===== config.mk =====
export PLATFORM = ihp-sg13g2
export DESIGN_NAME = alarm_ctrl
export DESIGN_NICKNAME = d
export VERILOG_FILES = /design/src/rtl/alarm_pkg.sv /design/src/rtl/alarm_time_reg.sv /design/src/rtl/alarm_ctrl.sv
export SDC_FILE = /design/constraint.sdc
export NUM_CORES = 1
export LEC_CHECK = 0
export BUFFER_PORTS_ARGS = -buffer_cell sg13g2_buf_2
export CAP_MARGIN = 20
export CELL_PAD_IN_SITES_DETAIL_PLACEMENT = 0
export CELL_PAD_IN_SITES_GLOBAL_PLACEMENT = 2
export CORE_UTILIZATION = 36
export CTS_BUF_LIST = sg13g2_buf_8
export DETAILED_ROUTE_END_ITERATION = 16
export GPL_ROUTABILITY_DRIVEN = 0
export PLACE_DENSITY_LB_ADDON = 0.3
export SLEW_MARGIN = 20
export SYNTH_ARGS = -nofsm -noshare
export SYNTH_HDL_FRONTEND = slang
export SYNTH_SLANG_ARGS = --single-unit

===== constraint.sdc =====
create_clock -name clk -period 1.55 [get_ports clk]
set_input_delay 0.31 -clock clk [delete_from_list [all_inputs] [get_ports clk]]
set_output_delay 0.31 -clock clk [all_outputs]
set_load 0.005 [all_outputs]

===== src/rtl/alarm_pkg.sv =====
// Shared types and limits for the daily alarm controller.
package alarm_pkg;

  typedef enum logic [1:0] {IDLE, ARMED, RINGING, SNOOZE} alarm_state_t;

  localparam logic [4:0] HRS_MAX = 5'd23;
  localparam logic [5:0] MIN_MAX = 6'd59;

endpackage


===== src/rtl/alarm_time_reg.sv =====
// Range-checked alarm-time register; a bad load is dropped and flagged for one cycle.
module alarm_time_reg
  import alarm_pkg::*;
(
  input  logic       clk,
  input  logic       rst,
  input  logic       set_en,
  input  logic [4:0] set_hrs,
  input  logic [5:0] set_min,
  output logic [4:0] al_hrs,
  output logic [5:0] al_min,
  output logic       set_err
);

  logic in_range;

  assign in_range = (set_hrs <= HRS_MAX) && (set_min <= MIN_MAX);

  // Load on a valid request, otherwise keep the old time and pulse set_err.
  always_ff @(posedge clk) begin
    if (rst) begin
      al_hrs  <= '0;
      al_min  <= '0;
      set_err <= 1'b0;
    end else begin
      set_err <= 1'b0;
      if (set_en) begin
        if (in_range) begin
          al_hrs <= set_hrs;
          al_min <= set_min;
        end else begin
          set_err <= 1'b1;
        end
      end
    end
  end

endmodule


===== src/rtl/alarm_ctrl.sv =====
// Daily alarm: arm/disarm, ring with timeout, limited snooze. One clk = one timer second.
module alarm_ctrl
  import alarm_pkg::*;
#(
  parameter int RING_SECS   = 60,
  parameter int SNOOZE_SECS = 300,
  parameter int MAX_SNOOZE  = 3
) (
  input  logic       clk,
  input  logic       rst,
  input  logic [4:0] hrs,
  input  logic [5:0] min,
  input  logic [5:0] sec,
  input  logic       set_en,
  input  logic [4:0] set_hrs,
  input  logic [5:0] set_min,
  input  logic       arm,
  input  logic       disarm,
  input  logic       stop,
  input  logic       snooze,
  output logic       ring,
  output logic       armed,
  output logic       snoozing,
  output logic [2:0] snooze_left,
  output logic       missed,
  output logic       set_err
);

  // One counter serves both ring and snooze durations, so it is sized for the longer one.
  localparam int CNT_MAX = (RING_SECS > SNOOZE_SECS) ? RING_SECS : SNOOZE_SECS;
  localparam int CW      = $clog2(CNT_MAX);
  localparam logic [CW-1:0] RING_LAST = CW'(RING_SECS - 1);
  localparam logic [CW-1:0] SNZ_LAST  = CW'(SNOOZE_SECS - 1);
  localparam logic [2:0]    SNZ_MAX   = 3'(MAX_SNOOZE);

  alarm_state_t  state, state_nxt;
  logic [CW-1:0] cnt, cnt_nxt;
  logic [2:0]    snz_cnt, snz_nxt;
  logic          missed_nxt;
  logic [4:0]    al_hrs;
  logic [5:0]    al_min;
  logic          match;

  alarm_time_reg u_time (
    .clk     (clk),
    .rst     (rst),
    .set_en  (set_en),
    .set_hrs (set_hrs),
    .set_min (set_min),
    .al_hrs  (al_hrs),
    .al_min  (al_min),
    .set_err (set_err)
  );

  // al_* still holds the pre-load value during a load cycle, so a match sees the old time.
  assign match = (hrs == al_hrs) && (min == al_min) && (sec == 6'd0);

  // Next state, counter and snooze bookkeeping; priority disarm > stop > snooze > match/timeout.
  always_comb begin
    state_nxt  = state;
    cnt_nxt    = cnt;
    snz_nxt    = snz_cnt;
    missed_nxt = 1'b0;
    case (state)
      IDLE: begin
        if (arm) state_nxt = ARMED;
      end
      ARMED: begin
        if (disarm)     state_nxt = IDLE;
        else if (match) state_nxt = RINGING;
      end
      RINGING: begin
        if (disarm)    state_nxt = IDLE;
        else if (stop) state_nxt = ARMED;
        else if (snooze && (snz_cnt < SNZ_MAX)) begin
          state_nxt = SNOOZE;
          snz_nxt   = snz_cnt + 3'd1;
          cnt_nxt   = '0;
        end else if (cnt == RING_LAST) begin
          state_nxt  = ARMED;
          missed_nxt = 1'b1;
        end else begin
          cnt_nxt = cnt + CW'(1);
        end
      end
      SNOOZE: begin
        if (disarm)    state_nxt = IDLE;
        else if (stop) state_nxt = ARMED;
        else if (cnt == SNZ_LAST) begin
          state_nxt = RINGING;
          cnt_nxt   = '0;
        end else begin
          cnt_nxt = cnt + CW'(1);
        end
      end
      default: state_nxt = IDLE;
    endcase
    // Leaving the ring/snooze cycle starts the next event fresh.
    if (state_nxt == IDLE || state_nxt == ARMED) begin
      cnt_nxt = '0;
      snz_nxt = '0;
    end
  end

  // State, counters and registered outputs decoded from the next state.
  always_ff @(posedge clk) begin
    if (rst) begin
      state       <= IDLE;
      cnt         <= '0;
      snz_cnt     <= '0;
      ring        <= 1'b0;
      armed       <= 1'b0;
      snoozing    <= 1'b0;
      missed      <= 1'b0;
      snooze_left <= SNZ_MAX;
    end else begin
      state       <= state_nxt;
      cnt         <= cnt_nxt;
      snz_cnt     <= snz_nxt;
      ring        <= (state_nxt == RINGING);
      armed       <= (state_nxt != IDLE);
      snoozing    <= (state_nxt == SNOOZE);
      missed      <= missed_nxt;
      snooze_left <= SNZ_MAX - snz_nxt;
    end
  end

endmodule


* Yosys cells after proc, flatten, opt, wreduce, memory -nomap -nowiden
Cells that the tools add are included.
** Storage, ports and cells
- Flip-flop bits (word level) :: 33
- Input port bits :: 35
- Output and inout port bits :: 8
- Logic and storage cells :: 75
** Cells by class
- Add/subtract/negate cells :: 3
- Magnitude comparators :: 3
- Equality and inequality tests :: 15
- Mux-type cells :: 26
- Bitwise logic cells :: 2
- Reductions and logical operators :: 15
** Operators by type and width (number)
- 2-to-1 mux 9 bit :: 7
- 2-to-1 mux 2 bit :: 10
- case mux 9 bit (2 select lines) :: 1
- 2-to-1 mux 3 bit :: 5
- adder 9 x 1 -> 9 bit (second input constant) :: 1
- equality test 9 x 6 -> 1 bit (second input constant) :: 1
- equality test 9 bit (second input constant) :: 1
- equality test 2 bit (second input constant) :: 4
- inequality test 2 bit (second input constant) :: 4
- case mux 2 bit (4 select lines) :: 1
- equality test 6 bit :: 1
- less-or-equal comparator 6 bit (second input constant) :: 1
- zero test 6 bit :: 1
- AND reduction 6 bit :: 1
- equality test 5 bit :: 1
- less-or-equal comparator 5 bit (second input constant) :: 1
- OR reduction 5 bit :: 1
- equality test 2 x 1 -> 1 bit (second input constant) :: 2
- logical AND 1 bit :: 4
- zero test 2 bit :: 2
- nonzero test 2 bit :: 2
- OR reduction 2 bit :: 2
- adder 3 x 1 -> 3 bit (second input constant) :: 1
- < comparator 3 x 2 -> 1 bit (second input constant) :: 1
- 6 further kinds :: 8

* Depth between registers and ports, before layout
Gate-level depths: netlist of the first run.
- Word-level depth :: 10
- Mapped depth :: 6
- Depth with buffers taken out :: 6

* By module
From an unflattened synthesis of the first run, not the netlist that was laid out.
** Second synthesis, totals
- Cells, all modules :: 182
- Area total of the unflattened synthesis :: 3240.5 µm²
** Modules (own cells, without submodules)
- alarm_ctrl :: times used 1, cells an instance 128, area an instance 2157.3 µm², sequential area each 979.8 µm²
- alarm_time_reg :: times used 1, cells an instance 54, area an instance 1083.2 µm², sequential area each 587.9 µm²

* Worst setup path after synthesis of the first run
No wires, ideal clock.
- Path type :: input to register
- Start point :: input sec[2]
- End point :: register cnt[8]
- Library setup time :: 0.130 ns
- Arrival time :: 1.065 ns
- Required time :: 1.420 ns
- Slack :: 0.355 ns
- Stages :: 6
- Path buffers :: 1
- Cells stage by stage :: nor4_1 -> and4_1 -> and4_1 -> a21oi_2 -> buf_8 -> nor3_1
** On the way
- Cells in the longest elaborated chain, start to end :: 8
- Elaborated cells on any way between the ends :: 9
- Those cells by class :: 1 x eq/ne; 3 x mux; 5 x reduce/logical
** RTL lines
- start: declaration :: line alarm_ctrl.sv:13 : input logic [5:0] sec,
- zero test 6 bit * :: line alarm_ctrl.sv:56 : assign match = (hrs == al_hrs) && (min == al_min) && (sec == 6'd0);
- logical AND 1 bit * :: line alarm_ctrl.sv:56
- 2-to-1 mux 2 bit * :: line alarm_ctrl.sv:70 : else if (match) state_nxt = RINGING;
- 2-to-1 mux 2 bit * :: line alarm_ctrl.sv:69 : if (disarm) state_nxt = IDLE;
- case mux 2 bit (4 select lines) * :: line alarm_ctrl.sv:64 : case (state)
- equality test 2 x 1 -> 1 bit or zero test 2 bit (tied branches) :: line alarm_ctrl.sv:99 : if (state_nxt == IDLE || state_nxt == ARMED) begin
- logical OR 1 bit * :: line alarm_ctrl.sv:99
- OR reduction 2 bit (no line) *
- end signal: assignment :: line alarm_ctrl.sv:118 : cnt <= cnt_nxt;
- end: declaration :: line alarm_ctrl.sv:37 : logic [CW-1:0] cnt, cnt_nxt;
Every way passes the cells marked *; elsewhere a longest branch is shown, timed or not.
A chain may end at the register's enable or synchronous reset.

* Final worst setup path of the first run
- Start point :: register cnt[4]
- End point :: register cnt[4]
** On the way
- Cells in the longest elaborated chain, start to end :: 9
- Elaborated cells on any way between the ends :: 25
- Those cells by class :: 1 x add/sub; 4 x eq/ne; 16 x mux; 4 x reduce/logical
** RTL lines
- equality test 9 x 6 -> 1 bit :: line alarm_ctrl.sv:79 : end else if (cnt == RING_LAST) begin
- 2-to-1 mux 2 bit :: line alarm_ctrl.sv:79
- 2-to-1 mux 2 bit :: line alarm_ctrl.sv:75 : else if (snooze && (snz_cnt < SNZ_MAX)) begin
- 2-to-1 mux 2 bit :: line alarm_ctrl.sv:74 : else if (stop) state_nxt = ARMED;
- 2-to-1 mux 2 bit :: line alarm_ctrl.sv:73 : if (disarm) state_nxt = IDLE;
- case mux 2 bit (4 select lines) :: line alarm_ctrl.sv:64
- equality test 2 x 1 -> 1 bit or zero test 2 bit (tied branches) :: line alarm_ctrl.sv:99
- logical OR 1 bit :: line alarm_ctrl.sv:99
- OR reduction 2 bit (no line)
Parallel ways exist; a longest one is shown, timed or not. The select of a mux whose other input is x is not followed.

==> run metrics, run 1 <==
wire per inst around 22 um; Clock Sinks 32; largest net degree at the start of global routing 9; post-synthesis simple-gate area fraction 0.266; global routing usage on Metal4 0; Period minus WS final roughly 1.3 ns; Req. time, crit path roughly 1.6 ns; GR Layer Usage Metal2 0.133; final hold viol count 0; total CTS buffers 9; Comb power frac 0.055; Critical Path Most Common Cell a21oi_2; register bit total from synthesis 32; final worst path period share 0.842; XOR/XNOR Fraction of Synth Area 0.0962; vias in the first global route between 1500 and 2000; chip height ~130 um; Area after DPL 3620 um2; Worst-path clk slew roughly 0.020 ns; Internal Power between 0.0015 and 0.002 W; critical path's largest stage delay 0.23 ns; Static Leak around 270 nW; CTS tree built; post-synthesis sequential area ratio 0.520; residual DRC count 0; Setup crit start kind register; worst min-delay path class reg -> reg; Slew Limit Fails 0; CTS Hold Bufs 0; Metal4 wire len approximately 36 um; Antenna Cells 0; CP Class reg -> reg; dpl hpwl around 4.6 mm; Main synth FF type dfrbpq_1; Skew-Pair Late Insertion Delay roughly 0.17 ns; worst hold margin 0.279 ns; Switch Pwr 0.000291 W; DRT Pass-1 Iters 4; Net Sw Frac 0.153; final setup violation count 0; Crit. End Element register; root buffer cell buf_8; Syn-to-layout area delta 26.9%; GR Layer Usage Metal3 0.0871; htree depth 3; Slowest-stage cell, CP nor4_2; max_slew headroom 0.887; fin area roughly 3800 um2; Gate Count Post-Synth roughly 180; status complete, no violations; IO Pins between 40 and 50; Critical Path, Cell by Cell nand4_1, nor4_2, a21oi_2, a21oi_2, buf_1, nor3_1; DRT antenna net count 0; GRT Total Usage 0.0537; sequential share of power 0.601; First DRT Iteration DRCs between 50 and 60; Worst Path Arrival 1.35 ns; fraction of layout instances using a drive strength above 1 0.212; initial core utilization 0.381; first-pass GRT wire length a little over 9 mm; Worst VDD drop between 2000 and 3000 uV; clock share of power 0.345; Max-cap violations 0; GRT overflow 0; power per cell area 497 nW/um2; Yosys cell types 25; reg2reg setup slack 0.24 ns; Port Buf Inserts between 40 and 50; RSZ-0062 raised after global routing false; critical path buffer and inverter count 1; Metal3 wire len about 2.5 mm; mapped cell area ~3000 um2; multiplexer area fraction after synthesis 0; Post-CTS Setup Inserts 0; largest family of logic cells by synthesized area simple AND/OR/NAND/NOR gates; post-CTS resize count 0; Final Power about 0.0019 W; CP Max Fanout 8; max-fanout violation count 0; wl on Metal2 around 3.1 mm; Top delay family on crit path simple AND/OR/NAND/NOR gates; Mean Syn Cell Area about 17 um2; Compound-Gate Fraction of Synth Area 0.0848; core footprint between 7000 and 8000 um2; warning count from the yosys run 1; Clock Tree Buf Depth 2; GR peak layer Metal2; std cell rows 23; fmax 766 MHz; Vias 1391; initial antenna violation count 0; Well Taps 0; Die Area 16000 um2; clk_skew between 0.002 and 0.003 ns; die width between 100 and 150 um; Nets ~300; drt via density ~5.3; total wire length 5.71 mm; sum of negative setup slack 0 ns; Worst Tran Pin Value 0.284 ns
-- registers in the layout (all words and copies together), names as in the netlist --
signal	flops
snooze_left	3
armed	1
cnt	9
ring	1
u_time.al_hrs	5
u_time.set_err	1
missed	1
snz_cnt	2
snoozing	1
u_time.al_min	6
state	2
-- cell usage in the layout, fill, tap and decap left out --
cell	synthesis	layout
nor2b_1	4	4
nand3_1	6	6
nor4_2	1	1
a21oi_2	2	2
inv_2	1	1
and2_1	7	7
inv_1	5	5
a22oi_1	2	2
dfrbpq_1	32	32
and4_1	5	5
buf_8	1	9
or2_1	2	2
nor4_1	3	3
tiehi	1	32
nand2_1	28	28
xnor2_1	5	5
a21oi_1	21	21
nand4_1	4	4
xor2_1	15	15
buf_1	5	6
nor2_1	11	11
nor3_1	14	14
buf_2	0	43
nand2b_1	4	4
a221oi_1	1	1
and3_1	1	1
-- power by group through the flow --
stage                     combinational (W)  sequential [W]  clock (W)
after floorplan                   0.0000551         0.00115          0
after CTS                          0.000105         0.00114   0.000672
final                              0.000104         0.00114   0.000655
after global placement             0.000105         0.00115          0
after detailed placement           0.000105         0.00115          0
after global routing               0.000119         0.00114   0.000710
-- layout make-up --
cell class | count | area [um2]
Tie cell | 32 | 232
Inverter | 6 | 34.5
Sequential cell | 32 | 1570
Clock buffer | 9 | 212
Fill cell | 499 | 4100
Multi-Input combinational cell | 136 | 1350
Timing Repair Buffer | 49 | 434
-- through the flow --
step / instances / utilization / worst slack (ns)
final: 264 / 0.483 / 0.244
after global routing: 264 / 0.483 / 0.130
after CTS: 264 / 0.483 / 0.231
after detailed placement: 255 / 0.456 / 0.0599
after global placement: 255 / 0.456 / 0.110
after floorplan: 212 / - / 0.355
-- logic make-up after synthesis --
family,after synthesis
AO/OA/AOI/OAI,26
other,1
flip-flops,32
AND/OR/NAND/NOR,90
XOR/XNOR,20
buffers and inverters,12
-- worst register-to-register path, stage by stage (launching register included) --
cell and delay [ns]:
dfrbpq_1 0.22, nand4_1 0.19, nor4_2 0.23, a21oi_2 0.12, a21oi_2 0.14, buf_1 0.20, nor3_1 0.08
-- path summary, 6_finish.rpt --
check | start | endpoint | cells past startpoint
worst max-delay path | cnt[4]$_SDFFE_PP0P_ | cnt[4]$_SDFFE_PP0P_ | 6
worst min-delay path | snooze_left[2]$_SDFF_PP0_ | snooze_left[2]$_SDFF_PP0_ | 1
worst min register to register | snooze_left[2]$_SDFF_PP0_ | snooze_left[2]$_SDFF_PP0_ | 1
worst max register to register | cnt[4]$_SDFFE_PP0P_ | cnt[4]$_SDFFE_PP0P_ | 6
-- cells in the mapped netlist (3+ instances only) --
cell type  instances  area, um2
dfrbpq_1          32       1570
nand2_1           28        203
a21oi_1           21        191
xor2_1            15        218
nor3_1            14        127
nor2_1            11       79.8
and2_1             7       63.5
nand3_1            6       54.4
and4_1             5       72.6
buf_1              5       36.3
inv_1              5       27.2
xnor2_1            5       72.6
nand2b_1           4       36.3
nand4_1            4       43.5
nor2b_1            4       36.3
nor4_1             3       32.7
-- metal layers --
metal / up-vias / share of wire
Metal3: 11 / 0.45
Metal4: 2 / 0.0063
Metal5: - / 0.0011
Metal1: 784 / -
Metal2: 594 / 0.55
(Power assumes the default switching activity.)
==> inputs of run 2 (changes only) <==
--- a/config.mk
+++ b/config.mk
@@ -5,11 +5,12 @@
 export SDC_FILE = /design/constraint.sdc
 export NUM_CORES = 1
 export LEC_CHECK = 0
+export ABC_AREA = 1
 export BUFFER_PORTS_ARGS = -buffer_cell sg13g2_buf_2
 export CAP_MARGIN = 20
 export CELL_PAD_IN_SITES_DETAIL_PLACEMENT = 0
 export CELL_PAD_IN_SITES_GLOBAL_PLACEMENT = 2
-export CORE_UTILIZATION = 36
+export CORE_UTILIZATION = 35
 export CTS_BUF_LIST = sg13g2_buf_8
 export DETAILED_ROUTE_END_ITERATION = 16
 export GPL_ROUTABILITY_DRIVEN = 0
==> constraint.sdc (replaced) <==
create_clock -name clk -period 1.4 [get_ports clk]
set_input_delay 0.28 -clock clk [delete_from_list [all_inputs] [get_ports clk]]
set_output_delay 0.28 -clock clk [all_outputs]
set_load 0.005 [all_outputs]
==> run 2 against run 1 <==
  * Non-clock buffer count up 3
  * First-iteration DRC count fell by 19%
  * Register-to-register slack lost 0.11 ns
  * Critical path depth rose by 4
  * Worst setup slack got worse by 0.11 ns
  * Critical endpoint is now cnt[3]$_SDFFE_PP0P_
  * Combinational power grew 29%
  * Largest power group unchanged
  * Largest cell class is now multi-input gates
  * Maximum frequency increased by 3.3%
  * Cell count increased by 22%
==> run metrics, run 2 <==
initial antenna violation count 0 (unchanged); initial core utilization 0.367 (was 0.381); final worst path period share 0.903 (was 0.842); Biggest register cnt (unchanged); top-count cell post-synth nor2_1 (was dfrbpq_1); first-pass GRT wire length 9.95 mm (was 9.31 mm); std cell rows 25 (was 23); Clock Sinks 32 (unchanged); top cells by count, synth 35 x nor2_1, 32 x dfrbpq_1, 30 x nand2_1 (was 32 x dfrbpq_1, 28 x nand2_1, 21 x a21oi_1); leading cell type in the layout, fill and taps excluded buf_2 (unchanged); drt via density 4.89 (was 5.27); Max-cap violations 0 (unchanged); Slew Limit Fails 0 (unchanged); Port Buf Inserts 42 (unchanged); DRT antenna net count 0 (unchanged); CTS tree built (unchanged); vias in the first global route 1661 (was 1547); Main synth FF type dfrbpq_1 (unchanged); Fill cells 608 (was 499); RSZ-0062 raised after global routing false (unchanged); largest net degree at the start of global routing 9 (unchanged); Mean Syn Cell Area 14.5 um2 (was 16.7 um2); sequential share of power 0.597 (was 0.601); CP Max Fanout 7 (was 8); root buffer cell buf_8 (unchanged); post-synthesis sequential area ratio 0.459 (was 0.520); dpl hpwl 5.15 mm (was 4.62 mm); pre-CTS WS 0.116 ns (was 0.0599 ns); Yosys cell types 28 (was 25); mapped cell area 3410 um2 (was 3020 um2); wire per inst 19.5 um (was 21.6 um); Gate Count Post-Synth 236 (was 181); CTS Hold Bufs 0 (unchanged); DRT Pass-1 Iters 4 (unchanged); Period minus WS final 1.26 ns (was 1.31 ns); Final Power 0.00214 W (was 0.00190 W); Antenna Cells 0 (unchanged); htree depth 3 (unchanged); residual DRC count 0 (unchanged); GRT Total Usage 0.0520 (was 0.0537); chip height 134 um (was 127 um); CP Class reg -> reg (unchanged); max-fanout violation count 0 (unchanged); Worst Path Arrival 1.31 ns (was 1.35 ns); sum of negative setup slack 0 ns (unchanged); clock share of power 0.340 (was 0.345); Clock Tree Buf Depth 2 (unchanged); Req. time, crit path 1.45 ns (was 1.59 ns); fraction of layout instances using a drive strength above 1 0.286 (was 0.212); Skew-Pair Late Insertion Delay 0.17 ns (about the same); Worst VDD drop 8940 uV (was 2800 uV); final hold viol count 0 (unchanged); final setup violation count 0 (unchanged); register bit total from synthesis 32 (unchanged); status complete, no violations (unchanged); max_slew headroom 0.908 (was 0.887); reg2reg setup slack 0.14 ns (was 0.24 ns); warning count from the yosys run 1 (unchanged); area of the multi-input gates 1600 um2 (was 1350 um2); register area 1570 um2 (unchanged); die width 134 um (was 127 um); max FFs per register 9 (unchanged); top cells by area, synth dfrbpq_1 46%, nor2_1 7.4%, nand2_1 6.4% (was dfrbpq_1 52%, xor2_1 7.2%, nand2_1 6.7%); power per cell area 505 nW/um2 (was 497 nW/um2); most frequent cells in the layout 44 x buf_2, 35 x nor2_1, 32 x dfrbpq_1, 32 x tiehi, 30 x nand2_1 (was 43 x buf_2, 32 x dfrbpq_1, 32 x tiehi); post-CTS resize count 0 (unchanged); core footprint 9300 um2 (was 7930 um2); First DRT Iteration DRCs 42 (was 52); Post-CTS Setup Inserts 0 (unchanged); Setup crit start kind register (unchanged); total CTS buffers 9 (unchanged); final core area utilization 0.455 (was 0.483); Yosys top cell area share 0.459 (was 0.520); worst hold margin 0.272 ns (was 0.279 ns); Nets 359 (was 301); Syn-to-layout area delta 24.0% (was 26.9%); Well Taps 0 (unchanged); Switch Pwr 0.000338 W (was 0.000291 W); Net Sw Frac 0.158 (was 0.153); total wire length 6.28 mm (was 5.71 mm); Internal Power 0.00180 W (was 0.00161 W); clk_skew 0.00190 ns (was 0.00295 ns); Crit. End Element register (unchanged); largest area contributor in the netlist dfrbpq_1 (unchanged); Die Area 17900 um2 (was 16000 um2); Static Leak 328 nW (was 265 nW); worst setup margin 0.136 ns (was 0.244 ns); IO Pins 43 (unchanged); Worst-path clk slew 0.03 ns (was 0.02 ns); Vias 1576 (was 1391); worst min-delay path class in -> reg (was reg -> reg); GRT overflow 0 (unchanged); Worst Tran Pin Value 0.231 ns (was 0.284 ns); largest registers cnt: 9 flops, u_time.al_min: 6 flops, u_time.al_hrs: 5 flops (unchanged); Comb power frac 0.063 (was 0.055); fmax 791 MHz (was 766 MHz)
## run 2: changes by cell type in the layout (fill, tap and decap cells not counted), sizes merged, moves of 4 or more
cell	change
a21oi	-5
and2	-6
and4	-5
inv	+22
nand2	+13
nand3	+4
nor2	+37
nor2b	+6
nor3	-7
nor4	-4
o21ai	+11
xor2	-7
## run 2: layer usage
layer | track usage | wire length, um
Metal2 | 0.129 | 3500
Metal3 | 0.0839 | 2710
Metal4 | 0 | 67
Metal5 | 0 | 0
## run 2: path summary, 6_finish.rpt
kind,start,end,depth (start not counted)
setup reg to reg,cnt[0]$_SDFFE_PP0P_,cnt[3]$_SDFFE_PP0P_,10
setup / recovery,cnt[0]$_SDFFE_PP0P_,cnt[3]$_SDFFE_PP0P_,10
hold / removal,set_en,u_time.set_err$_SDFF_PP0_,3
hold reg to reg,u_time.al_min[4]$_SDFFE_PP0P_,u_time.al_min[4]$_SDFFE_PP0P_,2
## run 2: layout make-up
cell class / instances / area share
multi-input cells: 169 / 0.377
flip-flops and latches: 32 / 0.370
repair buffers: 52 / 0.108
tie cells: 32 / 0.0549
clock buffers: 9 / 0.0502
inverters: 28 / 0.0394
## run 2: per-stage QoR
step / std cells / area [um2]
floorplan: 267 / 3640
global placement: 313 / 4020
detailed placement: 313 / 4020
CTS: 322 / 4230
global route: 322 / 4230
finish: 322 / 4230
## run 2: power by group through the flow
stage	clock network (W)	registers (W)	logic [W]
4_1_cts	0.000748	0.00128	0.000135
2_1_floorplan	0	0.00128	0.0000776
6_report	0.000727	0.00128	0.000134
3_3_place_gp	0	0.00128	0.000133
3_5_place_dp	0	0.00129	0.000134
5_1_grt	0.000792	0.00128	0.000153
## run 2: logic make-up after synthesis
kind of cell	Yosys count	share of synthesized area
xor+xnor	14	0.0595
simple gates	125	0.326
flops	32	0.459
compound gates	30	0.0818
other cells	1	0.00213
buf+inv	34	0.0712
## run 2: critical path: stages, from the launching register on
cell and delay, ns:
dfrbpq_1 0.22, nand2_2 0.10, nor3_2 0.15, inv_1 0.07, nor2_2 0.07, nand2b_2 0.06
nand2_2 0.08, buf_1 0.17, nor2_1 0.07, nor2_1 0.10, nor2_2 0.06
==> inputs of run 3 (changes only) <==
--- a/config.mk
+++ b/config.mk
@@ -15,6 +15,7 @@
 export DETAILED_ROUTE_END_ITERATION = 16
 export GPL_ROUTABILITY_DRIVEN = 0
 export PLACE_DENSITY_LB_ADDON = 0.3
+export REMOVE_ABC_BUFFERS = 1
 export SLEW_MARGIN = 20
 export SYNTH_ARGS = -nofsm -noshare
 export SYNTH_HDL_FRONTEND = slang
==> run 3 against run 2 <==
  * Wire length shrank 5.4%
  * Core utilization grew 0.21 points
  * Critical path depth is the same
  * Largest cell class unchanged
  * Clock-buffer cell count is the same
  * Non-clock buffer count grew 2
  * Sequential power is essentially flat
  * Combinational power is essentially flat
  * Clock skew grew 0.0019 ns
  * Highest routed layer unchanged
  * Sequential share of layout area shrank 0.17 points
  * Die area is the same
  * Worst setup slack gained 0.048 ns
==> run metrics, run 3 (synthesized netlist as in run 2, its figures left out) <==
dpl hpwl 4.96 mm (was 5.15 mm); final setup violation count 0 (unchanged); largest registers cnt: 9 flops, u_time.al_min: 6 flops, u_time.al_hrs: 5 flops (unchanged); Max-cap violations 0 (unchanged); root buffer cell buf_8 (unchanged); Worst Path Arrival 1.26 ns (was 1.31 ns); clock share of power 0.339 (was 0.340); Die Area 17900 um2 (unchanged); GRT Total Usage 0.0489 (was 0.0520); std cell rows 25 (unchanged); largest net degree at the start of global routing 9 (unchanged); status complete, no violations (unchanged); DRT antenna net count 0 (unchanged); Syn-to-layout area delta 24.5% (was 24.0%); Port Buf Inserts 42 (unchanged); Crit. End Element register (unchanged); residual DRC count 0 (unchanged); Worst Tran Pin Value 0.312 ns (was 0.231 ns); Period minus WS final 1.22 ns (was 1.26 ns); Clock Sinks 32 (unchanged); Worst VDD drop 8110 uV (was 8940 uV); total CTS buffers 9 (unchanged); Nets 361 (was 359); final hold viol count 0 (unchanged); chip height 134 um (unchanged); Vias 1520 (was 1576); Well Taps 0 (unchanged); max FFs per register 9 (unchanged); die width 134 um (unchanged); fmax 823 MHz (was 791 MHz); power per cell area 501 nW/um2 (was 505 nW/um2); Skew-Pair Late Insertion Delay 0.17 ns (about the same); Worst-path clk slew 0.02 ns (was 0.03 ns); Comb power frac 0.063 (about the same); core footprint 9300 um2 (unchanged); wire per inst 18.3 um (was 19.5 um); IO Pins 43 (unchanged); CTS tree built (unchanged); max-fanout violation count 0 (unchanged); clk_skew 0.00382 ns (was 0.00190 ns); RSZ-0062 raised after global routing false (unchanged); final worst path period share 0.868 (was 0.903); vias in the first global route 1650 (was 1661); leading cell type in the layout, fill and taps excluded buf_2 (unchanged); DRT Pass-1 Iters 4 (unchanged); Net Sw Frac 0.156 (was 0.158); max_slew headroom 0.876 (was 0.908); Biggest register cnt (unchanged); register area 1570 um2 (unchanged); fraction of layout instances using a drive strength above 1 0.284 (was 0.286); htree depth 3 (unchanged); Slew Limit Fails 0 (unchanged); initial core utilization 0.367 (unchanged); Req. time, crit path 1.45 ns (about the same); initial antenna violation count 0 (unchanged); sum of negative setup slack 0 ns (unchanged); Internal Power 0.00180 W (about the same); CP Class reg -> reg (unchanged); Fill cells 611 (was 608); area of the multi-input gates 1600 um2 (unchanged); CTS Hold Bufs 0 (unchanged); Switch Pwr 0.000333 W (was 0.000338 W); total wire length 5.94 mm (was 6.28 mm); worst setup margin 0.184 ns (was 0.136 ns); First DRT Iteration DRCs 37 (was 42); worst min-delay path class in -> reg (unchanged); GRT overflow 0 (unchanged); Antenna Cells 0 (unchanged); post-CTS resize count 0 (unchanged); drt via density 4.69 (was 4.89); sequential share of power 0.598 (was 0.597); Static Leak 326 nW (was 328 nW); Clock Tree Buf Depth 2 (unchanged); Post-CTS Setup Inserts 0 (unchanged); Setup crit start kind register (unchanged); pre-CTS WS 0.0887 ns (was 0.116 ns); CP Max Fanout 7 (unchanged); final core area utilization 0.457 (was 0.455); first-pass GRT wire length 9.54 mm (was 9.95 mm); Final Power 0.00213 W (was 0.00214 W); most frequent cells in the layout 43 x buf_2, 35 x nor2_1, 32 x dfrbpq_1, 32 x tiehi, 30 x nand2_1 (was 44 x buf_2, 35 x nor2_1, 32 x dfrbpq_1, 32 x tiehi, 30 x nand2_1)
==> run 3: cell count changes in the layout (fill, tap and decap cells not counted), sizes merged <==
cell and delta:
buf +2
==> run 3: power by group through the flow <==
| stage | clock network [W] | registers [W] | logic, W |
|---|---|---|---|
| after floorplan | 0 | 0.00128 | 0.0000757 |
| after global placement | 0 | 0.00128 | 0.000133 |
| after detailed placement | 0 | 0.00128 | 0.000134 |
| after CTS | 0.000745 | 0.00127 | 0.000134 |
| after global routing | 0.000782 | 0.00128 | 0.000155 |
| final | 0.000723 | 0.00127 | 0.000134 |
==> run 3: area by class of cell <==
cell class,instances,share of cell area
clock buffer,9,0.0499
inverter,28,0.0392
multi-input combinational,169,0.375
sequential,32,0.369
tie,32,0.0546
timing repair buffer,54,0.112
==> run 3: critical path: stages, from the launching register on <==
cell,delay (ns)
dfrbpq_1,0.22
nand2_2,0.10
nor3_2,0.16
inv_1,0.07
nor2_2,0.07
nand2b_2,0.06
nand2_2,0.05
buf_1,0.15
nand2_1,0.07
nor2b_1,0.09
nor2_2,0.05
==> run 3: metal layers <==
layer   global-route usage  wire length [um]  up-vias
Metal5                   0                 0        -
Metal2               0.117              3270      602
Metal1                   -                 -      914
Metal3              0.0823              2660        4
Metal4                   0                 6        0
==> run 3: path summary, 6_finish.rpt <==
kind	to	from	depth (start not counted)	slack [ns]
setup / recovery	cnt[5]$_SDFFE_PP0P_	cnt[0]$_SDFFE_PP0P_	10	0.18
hold / removal	u_time.set_err$_SDFF_PP0_	set_en	3	0.27
setup reg to reg	cnt[5]$_SDFFE_PP0P_	cnt[0]$_SDFFE_PP0P_	10	0.18
hold reg to reg	u_time.al_hrs[1]$_SDFFE_PP0P_	u_time.al_hrs[1]$_SDFFE_PP0P_	2	0.29
==> run 3: through the flow <==
| step | std cells | instance area (um2) | hold slack (ns) |
|---|---|---|---|
| 6_report | 324 | 4250 | 0.274 |
| 5_1_grt | 324 | 4250 | 0.272 |
| 4_1_cts | 324 | 4250 | 0.268 |
| 3_5_place_dp | 315 | 4040 | 0.289 |
| 3_3_place_gp | 315 | 4040 | 0.286 |
| 2_1_floorplan | 261 | 3560 | 0.276 |
